### src/rtl/automatic_parity_generator.sv
// -----------------------------------------------------------------------------
// automatic_parity_generator
//
// Purpose:
//   Frames an 8-bit or 14-bit payload with a parity bit and buffers the framed
//   16-bit words in a small FIFO. The FIFO drains towards a downstream parity
//   checker through a valid/ready handshake.
//
//   8-bit frame  : {7'b0, p, in_data[7:0]}   p = XOR(in_data[7:0]) ^ PARITY_ODD
//   16-bit frame : {1'b1, in_data[13:0], p}  p = 1 ^ XOR(in_data) ^ PARITY_ODD
//
//   Optional build macro: PARITY_ERR_INJECT_EN
//     When defined, the input port inject_err is added. It is sampled on input
//     acceptance and inverts the stored parity bit, so that the downstream
//     checker's error path can be exercised.
//
// Parameters:
//   FIFO_DEPTH  number of buffered framed words (power of two, 2..16)
//   PARITY_ODD  0 = even parity, 1 = odd parity
//
// Ports:
//   clk         clock, rising edge
//   rst_n       asynchronous active-low reset
//   in_valid    payload offered
//   in_ready    payload can be accepted this cycle (FIFO not full)
//   in_mode     0 = 8-bit frame, 1 = 16-bit frame
//   in_data     payload (8-bit mode uses [7:0])
//   inject_err  (PARITY_ERR_INJECT_EN only) invert the stored parity bit
//   data_out    framed word at the FIFO head, 0 when data_valid is low
//   data_valid  FIFO not empty
//   data_ready  downstream consumes data_out
//   word_count  framed words delivered since reset (wraps)
// -----------------------------------------------------------------------------
module automatic_parity_generator #(
  parameter int FIFO_DEPTH = 4,
  parameter int PARITY_ODD = 0
) (
  input  logic        clk,
  input  logic        rst_n,
  input  logic        in_valid,
  output logic        in_ready,
  input  logic        in_mode,
  input  logic [13:0] in_data,
`ifdef PARITY_ERR_INJECT_EN
  input  logic        inject_err,
`endif
  output logic [15:0] data_out,
  output logic        data_valid,
  input  logic        data_ready,
  output logic [15:0] word_count
);

  localparam int          AW        = $clog2(FIFO_DEPTH);
  localparam logic [AW:0] DEPTH_CNT = (AW + 1)'(FIFO_DEPTH);
  localparam logic        ODD_BIT   = (PARITY_ODD != 0);

  logic [15:0]   mem [FIFO_DEPTH];
  logic [AW-1:0] wr_ptr_reg;
  logic [AW-1:0] rd_ptr_reg;
  logic [AW:0]   count_reg;
  logic          ready_reg;
  logic [15:0]   word_count_reg;

  logic          push;
  logic          pop;
  logic          full;
  logic          flip;
  logic          p8;
  logic          p16;
  logic [15:0]   frame;

`ifdef PARITY_ERR_INJECT_EN
  assign flip = inject_err;
`else
  assign flip = 1'b0;
`endif

  // Framing is purely combinational so the word is ready for the FIFO write
  // on the same edge that accepts the payload.
  always_comb begin
    p8  = (^in_data[7:0]) ^ ODD_BIT ^ flip;
    p16 = 1'b1 ^ (^in_data) ^ ODD_BIT ^ flip;
    if (in_mode) begin
      frame = {1'b1, in_data, p16};
    end else begin
      frame = {7'b0, p8, in_data[7:0]};
    end
  end

  // ready_reg keeps in_ready low while in reset and rises on the first edge
  // after release. A full FIFO blocks input even if a pop happens this cycle.
  assign full       = (count_reg == DEPTH_CNT);
  assign in_ready   = ready_reg && !full;
  assign data_valid = (count_reg != '0);
  assign push       = in_valid && in_ready;
  assign pop        = data_valid && data_ready;
  assign data_out   = data_valid ? mem[rd_ptr_reg] : 16'h0000;
  assign word_count = word_count_reg;

  always_ff @(posedge clk or negedge rst_n) begin
    if (!rst_n) begin
      ready_reg      <= 1'b0;
      wr_ptr_reg     <= '0;
      rd_ptr_reg     <= '0;
      count_reg      <= '0;
      word_count_reg <= 16'h0000;
    end else begin
      ready_reg <= 1'b1;
      if (push) begin
        wr_ptr_reg <= wr_ptr_reg + 1'b1;
      end
      if (pop) begin
        rd_ptr_reg     <= rd_ptr_reg + 1'b1;
        word_count_reg <= word_count_reg + 16'd1;
      end
      case ({push, pop})
        2'b10:   count_reg <= count_reg + 1'b1;
        2'b01:   count_reg <= count_reg - 1'b1;
        default: count_reg <= count_reg;
      endcase
    end
  end

  // Storage needs no reset: clearing the pointers and occupancy discards
  // whatever words it still holds.
  always_ff @(posedge clk) begin
    if (push) begin
      mem[wr_ptr_reg] <= frame;
    end
  end

endmodule

### config.mk
export PLATFORM = asap7
export DESIGN_NAME = automatic_parity_generator
export DESIGN_NICKNAME = d
export VERILOG_FILES = /design/src/rtl/automatic_parity_generator.sv
export SDC_FILE = /design/constraint.sdc
export NUM_CORES = 1
export LEC_CHECK = 0
export BUFFER_PORTS_ARGS = -buffer_cell BUFx4_ASAP7_75t_R
export CORE_UTILIZATION = 43
export CORNER = WC
export CTS_CLUSTER_SIZE = 14
export DETAILED_ROUTE_END_ITERATION = 10
export SLEW_MARGIN = 20
export SYNTH_ARGS = -nofsm -noshare
export SYNTH_HDL_FRONTEND = slang
export SYNTH_SLANG_ARGS = --single-unit
### constraint.sdc
# times in ps, capacitances in fF
create_clock -name clk -period 900 [get_ports clk]
set_input_delay 90 -clock clk [delete_from_list [all_inputs] [get_ports clk]]
set_output_delay 90 -clock clk [all_outputs]
set_load 1 [all_outputs]
# Word-level counts from Yosys, hierarchy flattened
# Memory sizes are Yosys's and may differ from the RTL's.
# Cells that the tools add are included.
classes:
  add_sub_neg: 5
  n_eq_ne: 3
  mux: 5
  bitwise: 1
  n_reduce_logical: 8
op_table:
  columns: ["cell", "n"]
  rows:
  - ["$mux 16", 2]
  - ["$add 16x1->16 const B", 1]
  - ["$reduce_xor 14->1", 1]
  - ["$reduce_xor 8->1", 1]
  - ["$pmux 3 s2", 1]
  - ["$add 2x1->2 const B", 2]
  - ["$add 3x1->3 const B", 1]
  - ["$eq 3x3->1 const B", 1]
  - ["$logic_and 1x1->1", 3]
  - ["$reduce_bool 3->1", 1]
  - ["$sub 3x1->3 const B", 1]
  - ["$eq 2x1->1 const B", 1]
  - ["$eq 2x2->1 const B", 1]
  - ["$mux 1", 2]
  - ["$reduce_bool 2->1", 1]
  - ["$logic_not 1->1", 1]
  - ["$not 1->1", 1]
word_totals:
  register_bits: 24
  ramBits: 64
  in_bits: 19
  out_inout_bits: 34
  elab_cells: 28
  memories: 1
memory_table:
  columns: ["name", "words", "width", "rd", "rd_clocked_by_memory_dff", "wr", "line", "rtl"]
  rows:
  - ["mem", 4, 16, 1, 0, 1, "57", "logic [15:0] mem [FIFO_DEPTH];"]

# Longest topological paths before layout
# Gate-level depths: netlist (run 1).
logic_depth:
  word_depth: 6
  ltp_mapped: 8
  mapped_depth_nobuf: 5

# Worst setup path before layout (run 1)
# Ideal clock, no wire load.
synth_path:
  path_type: "reg2reg"
  startpoint: "register count_reg[0]"
  endpoint: "register word_count_reg[12], in the netlist word_count[12]"
  setup_ps: 34.2
  arrival_ps: 470.2
  t_required_ps: 865.8
  slack_ps: 395.6
  stages_incl_launch_ff: 8
  n_path_buf: 2
  period_less_slack_ps: 504.4
  cell_sequence: "DFFASRHQNx1 > BUFx4f > AND3x2 > OR5x1 > OR5x1 > BUFx3 > OR4x1 > XNOR2x2"
synth_between:
  elab_chain_len: 2
synth_lines:
  columns: ["item", "line", "rtl"]
  rows:
  - ["from (decl)", "60", "logic [AW:0] count_reg;"]
  - ["from (signal assigned)", "117", "2'b10: count_reg <= count_reg + 1'b1;"]
  - ["from (signal assigned)", "118", "2'b01: count_reg <= count_reg - 1'b1;"]
  - ["from (signal assigned)", "119", "default: count_reg <= count_reg;"]
  - ["$reduce_bool 3->1", "94", "assign data_valid = (count_reg != '0);"]
  - ["$logic_and 1x1->1", "96", "assign pop = data_valid && data_ready;"]
  - ["to (signal assigned)", "114", "word_count_reg <= word_count_reg + 16'd1;"]
  - ["to (decl)", "62", "logic [15:0] word_count_reg;"]
# Every way passes these cells.
# A chain may end at the register's enable or synchronous reset.

# Worst setup path in the final report (run 1)
layout_path:
  startpoint: "register rd_ptr_reg[1]"
  endpoint: "output port data_out[13]"
layout_between:
  elab_chain_len: 2
layout_lines:
  columns: ["item", "line", "rtl"]
  rows:
  - ["from (decl)", "59", "logic [AW-1:0] rd_ptr_reg;"]
  - ["from (signal assigned)", "113", "rd_ptr_reg <= rd_ptr_reg + 1'b1;"]
  - ["$mem_v2 4x16", null, null]
  - ["$mux 16", "97", "assign data_out = data_valid ? mem[rd_ptr_reg] : 16'h0000;"]
  - ["to (decl)", "47", "output logic [15:0] data_out,"]
# Every way passes these cells.

==> summary.md, run 1 <==
| Metric | Value |
|---|---|
| Outcome | `completed` |
| Total power | `about 490 uW` |
| Max FFs per register | `64` |
| Vias | `around 4200` |
| Seq/Total Area, Yosys | `0.429` |
| R2R Path End | `word_count[14]$_DFFE_PN0P_` |
| Final Util | `0.500` |
| Post-route ant nets | `0` |
| Final WL | `1210 um` |
| Routed len/inst | `1.86 um` |
| Fin crit share | `0.738` |
| Delay-heaviest family, CP | `buffers and inverters` |
| Die ar. | `203 um^2` |
| Post-Syn Area per Cell | `0.133 um^2` |
| Num rows | `between 40 and 50` |
| CP Launch Type | `flip-flop` |
| Core area | `148 um^2` |
| Placed cell area | `72.1 um^2` |
| WS Path Type | `reg2out` |
| CP bufs+invs | `2` |
| R2R setup slack | `352 ps` |
| Setup TNS | `0 ps` |
| Drc violations | `0` |
| Reg clk slew, reported paths | `between 30 and 40 ps` |
| Most frequent cell after synthesis | `DFFHQNx1` |
| Async set-reset flop share out of synthesis | `0.273` |
| Vias/cell | `6.55` |
| Congestion Overflow GR | `0` |
| Iter 0 DRT Violations | `84` |
| Worst path cell trace | `INVx1, OA211x2, OA21x2, BUFx4` |
| Max Fclk | `1510 MHz` |
| Clk root buf | `BUFx4` |
| Reg2Reg Depth | `5` |
| DIE HEIGHT | `~14 um` |
| Reg-to-reg startpoint | `count_reg[0]$_DFFE_PN0P_` |
| Share of layout cells above drive strength 1 | `0.445` |
| # diodes | `0` |
| CP max-delay cell | `DFFASRHQNx1` |
| Synth-to-Final Area Change | `14.6%` |
| Critical path data required time | `810 ps` |
| Minimum clock period | `664 ps` |
| H-tree depth | `3` |
| Hold crit path type | `in2async` |
| FF+latch count, synth | `88` |
| Relative slew slack | `0.271` |
| Non-filler cells, final | `647` |
| Final Max Slew Viols | `0` |
| Yosys warnings | `1` |
| Post-CTS resize count | `0` |
| Number of global-route vias before repair | `3961` |
| Post-detail-place hpwl | `approximately 810 um` |
| Placed cell count | `630` |
| Post-route cell area | `74.1 um^2` |
| Starting Density | `0.436` |
| Clock buffer depth | `2` |
| Routability cong. | `roughly 0.52` |
| Synth cell count leaders | `DFFHQNx1, NAND2x1, INVx1, OA21x2, OA211x2` |
| Cell taking the most area after synthesis | `DFFHQNx1` |
| RSZ-0062 raised after global routing | `false` |
| CP max stage delay | `164 ps` |
| First-pass GRT wire length | `just under 2000 um` |
| LEAKAGE | `between 0.7 and 0.8 uW` |
| Setup Viol. Count Final | `0` |
| CTS Sinks | `88` |
| Peak supply drop | `1640 uV` |
| WP data arrival | `574 ps` |
| Ranking of synthesized cells by area | `DFFHQNx1, DFFASRHQNx1, NAND2x1` |
| Die Wd | `14.3 um` |
| Layout Nets | `571` |
| First-pass detailed-route iteration total | `3` |
| CTS tree | `done` |
| Critical path peak fanout | `17` |
| Post-synthesis instance total | `488` |
| Total clock buffers created by CTS | `9` |
| Max-cap violations | `0` |
| Synth Flop Type | `DFFHQNx1` |
| Largest net degree at the start of global routing | `65` |
| Clock Skew | `5.46 ps` |
| Power Density | `6650 nW/um^2` |
| IO Port Bufs | `52` |
| Final hold violations | `0` |
| Clk Latency, worst-skew pair | `94 ps` |
| Worst slew pin tran | `233 ps` |
| GRT Overall Usage | `0.0742` |
| Post-synth top area share | `0.289` |
| Worst Setup End Kind | `output port` |
| Number of distinct library cells after synthesis | `26` |
| Synth Cell Area | `64.7 um^2` |
| # IOs | `53` |
placed cells by master, fill, tap and decap left out, types with 5 or more instances in the layout:
cell type | synthesis | routed
AND2x2 | 33 | 33
OA21x2 | 53 | 53
OR4x1 | 5 | 5
NOR2x1 | 10 | 10
TIEHIx1 | 1 | 25
INVx1 | 57 | 57
NAND2x1 | 63 | 63
OAI21x1 | 6 | 6
OA211x2 | 37 | 37
OR2x2 | 17 | 17
OR3x1 | 15 | 15
DFFHQNx1 | 64 | 64
XNOR2x2 | 29 | 29
BUFx4 | 0 | 61
DFFASRHQNx1 | 24 | 24
AO21x1 | 30 | 30
metrics by stage:
step / setup WS (ps) / hold slack, ps
2_1_floorplan: 396 / 61.8
3_3_place_gp: 338 / 77.5
5_1_grt: 202 / 19.0
6_report: 236 / 24.5
4_1_cts: 224 / 1.31
3_5_place_dp: 334 / 78.4
routing by layer:
metal | track usage | vias to the layer above | wire (um)
M7 | 0 | - | 0
M6 | 0 | 0 | 0
M5 | 0.0267 | 0 | 41
M4 | 0.0170 | 46 | 62
M3 | 0.139 | 180 | 580
M2 | 0.180 | 2324 | 522
M1 | - | 1685 | -
where the power goes:
group | total (uW) | leakage (uW) | internal, uW | switching [uW]
Clock | 59.6 | 0.0338 | 28.5 | 31.0
Sequential | 196 | 0.259 | 164 | 31.8
Combinational | 237 | 0.504 | 147 | 89.8
Total | 493 | 0.797 | 340 | 153
what timing repair did:
item / 4_1_cts / 5_1_grt
hold buffers: 0 / 1
hold endpoints to repair: 0 / 8
setup buffers: 0 / 0
setup endpoints to repair: 0 / 0
cells by family after synthesis:
kind of cell	Yosys count	synth area share
compound gates	128	0.207
xor+xnor	33	0.0823
buf+inv	87	0.0733
flops	88	0.429
other cells	1	0.000676
simple gates	151	0.207
worst max path at each step:
stage                     slack, ps                      start  depth (start not counted)                          to
after floorplan                 396   count_reg[0]$_DFFE_PN0P_                          7  word_count[12]$_DFFE_PN0P_
after global placement          338   count_reg[0]$_DFFE_PN0P_                          6         mem[2][9]$_DFFE_PP_
after detailed placement        334  rd_ptr_reg[1]$_DFFE_PN0P_                          4                 data_out[7]
after CTS                       224  rd_ptr_reg[1]$_DFFE_PN0P_                          4                 data_out[7]
after global routing            202  rd_ptr_reg[1]$_DFFE_PN0P_                          4                data_out[13]
final                           236  rd_ptr_reg[1]$_DFFE_PN0P_                          4                data_out[13]
layout make-up:
class	instances	area (um^2)
Multi-Input combinational cell	312	32.1
Clock buffer	13	1.68
Sequential cell	88	27.8
Tie cell	25	1.09
Tap cell	90	2.62
Inverter	57	2.49
Timing Repair Buffer	59	6.09
Fill cell	781	74.2
Clock inverter	3	0.248
(Power assumes the default switching activity.)
==> inputs of run 2 (changes only) <==
PLACE_DENSITY = 0.66   (was not set)
clock period = 540 ps   (was 900 ps; I/O delays follow)
==> run 2 against run 1 <==
Final cell count up 1.4%; critical path type unchanged; critical endpoint is now data_out[7]; final area rose by 0.18%; clock power is 45% higher.
==> summary.md, run 2 (synthesis results as in run 1) <==
| Metric | Value |
|---|---|
| WS Path Type | `reg2out (unchanged)` |
| Relative slew slack | `0.367 (was 0.271)` |
| First-pass detailed-route iteration total | `4 (was 3)` |
| First-pass GRT wire length | `1980 um (was 1960 um)` |
| CTS tree | `done (unchanged)` |
| Die Wd | `14.3 um (unchanged)` |
| Clock buffer depth | `2 (unchanged)` |
| Total clock buffers created by CTS | `9 (unchanged)` |
| Congestion Overflow GR | `0 (unchanged)` |
| Setup TNS | `0 ps (unchanged)` |
| Core area | `148 um^2 (unchanged)` |
| Hold crit path type | `in2async (unchanged)` |
| Setup bufs post-CTS | `0 (unchanged)` |
| Place WS | `52.1 ps (was 334 ps)` |
| H-tree depth | `3 (unchanged)` |
| GRT Overall Usage | `0.0746 (was 0.0742)` |
| Number of global-route vias before repair | `4167 (was 3961)` |
| Critical path data required time | `486 ps (was 810 ps)` |
| Most frequent cells in the layout | `DFFHQNx1, NAND2x1, BUFx4, INVx1, OA21x2 (unchanged)` |
| Vias | `4300 (was 4235)` |
| Final hold violations | `0 (unchanged)` |
| Max-cap violations | `0 (unchanged)` |
| RSZ-0062 raised after global routing | `false (unchanged)` |
| Final WL | `1200 um (was 1210 um)` |
| CP Launch Type | `flip-flop (unchanged)` |
| Layout Nets | `580 (was 571)` |
| CTS Sinks | `88 (unchanged)` |
| DIE HEIGHT | `14.3 um (unchanged)` |
| Worst Setup End Kind | `output port (unchanged)` |
| Minimum clock period | `518 ps` |
| Fin crit share | `0.960` |
| Worst slew pin tran | `202 ps (was 233 ps)` |
| Max Fclk | `a little under 2000 MHz` |
| Post-route ant nets | `0 (unchanged)` |
| Iter 0 DRT Violations | `122 (was 84)` |
| Largest net degree at the start of global routing | `67 (was 65)` |
| Max FFs per register | `64 (unchanged)` |
| Die ar. | `203 um^2 (unchanged)` |
| Routed len/inst | `1.83 um (was 1.86 um)` |
| # diodes | `0 (unchanged)` |
| Critical path peak fanout | `66 (was 17)` |
| Vias/cell | `6.55 (about the same)` |
| Non-filler cells, final | `656 (was 647)` |
| Outcome | `completed (unchanged)` |
| WP data arrival | `464 ps (was 574 ps)` |
| Peak supply drop | `3090 uV (was 1640 uV)` |
| IO Port Bufs | `52 (unchanged)` |
| LEAKAGE | `0.796 uW (was 0.797 uW)` |
| Post-detail-place hpwl | `813 um (was 811 um)` |
| Starting Density | `0.436 (unchanged)` |
| Setup ws final | `21.8 ps (was 236 ps)` |
| Num rows | `45 (unchanged)` |
| Clk Latency, worst-skew pair | `95 ps (was 94 ps)` |
| Clk root buf | `BUFx4 (unchanged)` |
| Power Density | `10900 nW/um^2 (was 6650 nW/um^2)` |
| Commonest non-fill, non-tap cell in the layout | `DFFHQNx1 (unchanged)` |
| Share of layout cells above drive strength 1 | `0.454 (was 0.445)` |
| Synth-to-Final Area Change | `14.8% (was 14.6%)` |
| Routability cong. | `0.543 (was 0.519)` |
| Setup Viol. Count Final | `0 (unchanged)` |
| # IOs | `53 (unchanged)` |
| Fill cells | `804 (was 781)` |
| Final Max Slew Viols | `0 (unchanged)` |
| Clock Skew | `6.82 ps (was 5.46 ps)` |
| Drc violations | `0 (unchanged)` |
| Placed cell count | `638 (was 630)` |
| Reg clk slew, reported paths | `39 ps (about the same)` |
==> run 2: cell types whose count changed in the layout (fill, tap and decap cells not counted), sizes merged <==
cell	delta
INV	-3
BUF	+12
==> run 2: worst paths after layout <==
check | startpoint | endpoint | slack, ps | cells after the start
worst min-delay path | rst_n | word_count[3]$_DFFE_PN0P_ | 34 | 3
worst max register to register | count_reg[2]$_DFFE_PN0P_ | word_count[12]$_DFFE_PN0P_ | 47 | 5
max in group asynchronous | rst_n | rd_ptr_reg[0]$_DFFE_PN0P_ | 461 | 3
worst min register to register | mem[1][15]$_DFFE_PP_ | mem[1][15]$_DFFE_PP_ | 78 | 1
min in group clk | in_mode | mem[2][15]$_DFFE_PP_ | 34 | 2
worst max-delay path | rd_ptr_reg[0]$_DFFE_PN0P_ | data_out[7] | 22 | 5
==> run 2: area by class of cell <==
cell class / instances / area (um^2) / area share
tie: 25 / 1.09 / 0.0147
sequential: 88 / 27.8 / 0.374
clock buffer: 16 / 1.60 / 0.0216
inverter: 57 / 2.49 / 0.0336
multi-input combinational: 312 / 32.1 / 0.433
tap: 90 / 2.62 / 0.0353
timing repair buffer: 68 / 6.55 / 0.0882
==> run 2: power breakdown <==
part           internal, uW  switching (uW)  total, uW
Combinational           246             158        405
Sequential              273            46.2        320
Clock                  39.1            47.6       86.7
==> run 2: what timing repair did <==
item,CTS,global route
resized for setup,0,0
hold endpoints to repair,24,0
hold buffers,2,0
==> run 2: through the flow <==
step	utilization	hold slack (ps)	power, uW	instance area [um^2]
floorplan	-	25.8	631	65.7
global placement	0.489	77.0	729	72.5
detailed placement	0.489	76.8	732	72.5
CTS	0.501	29.1	817	74.2
global route	0.501	28.7	844	74.2
finish	0.501	33.8	811	74.2
==> run 2: per-layer routing <==
metal	up-vias	GRT usage	routed length, um
M2	2390	0.177	525
M7	-	0	0
M6	0	0	0
M3	164	0.141	565
M1	1704	-	-
M4	42	0.0176	69
M5	0	0.0293	40
==> run 2: worst max-delay path, cell delays in order, from the launching register on <==
cell         delay [ps]
DFFASRHQNx1          86
BUFx5                90
NAND2x1              26
OA211x2              61
OA21x2               38
BUFx4                39
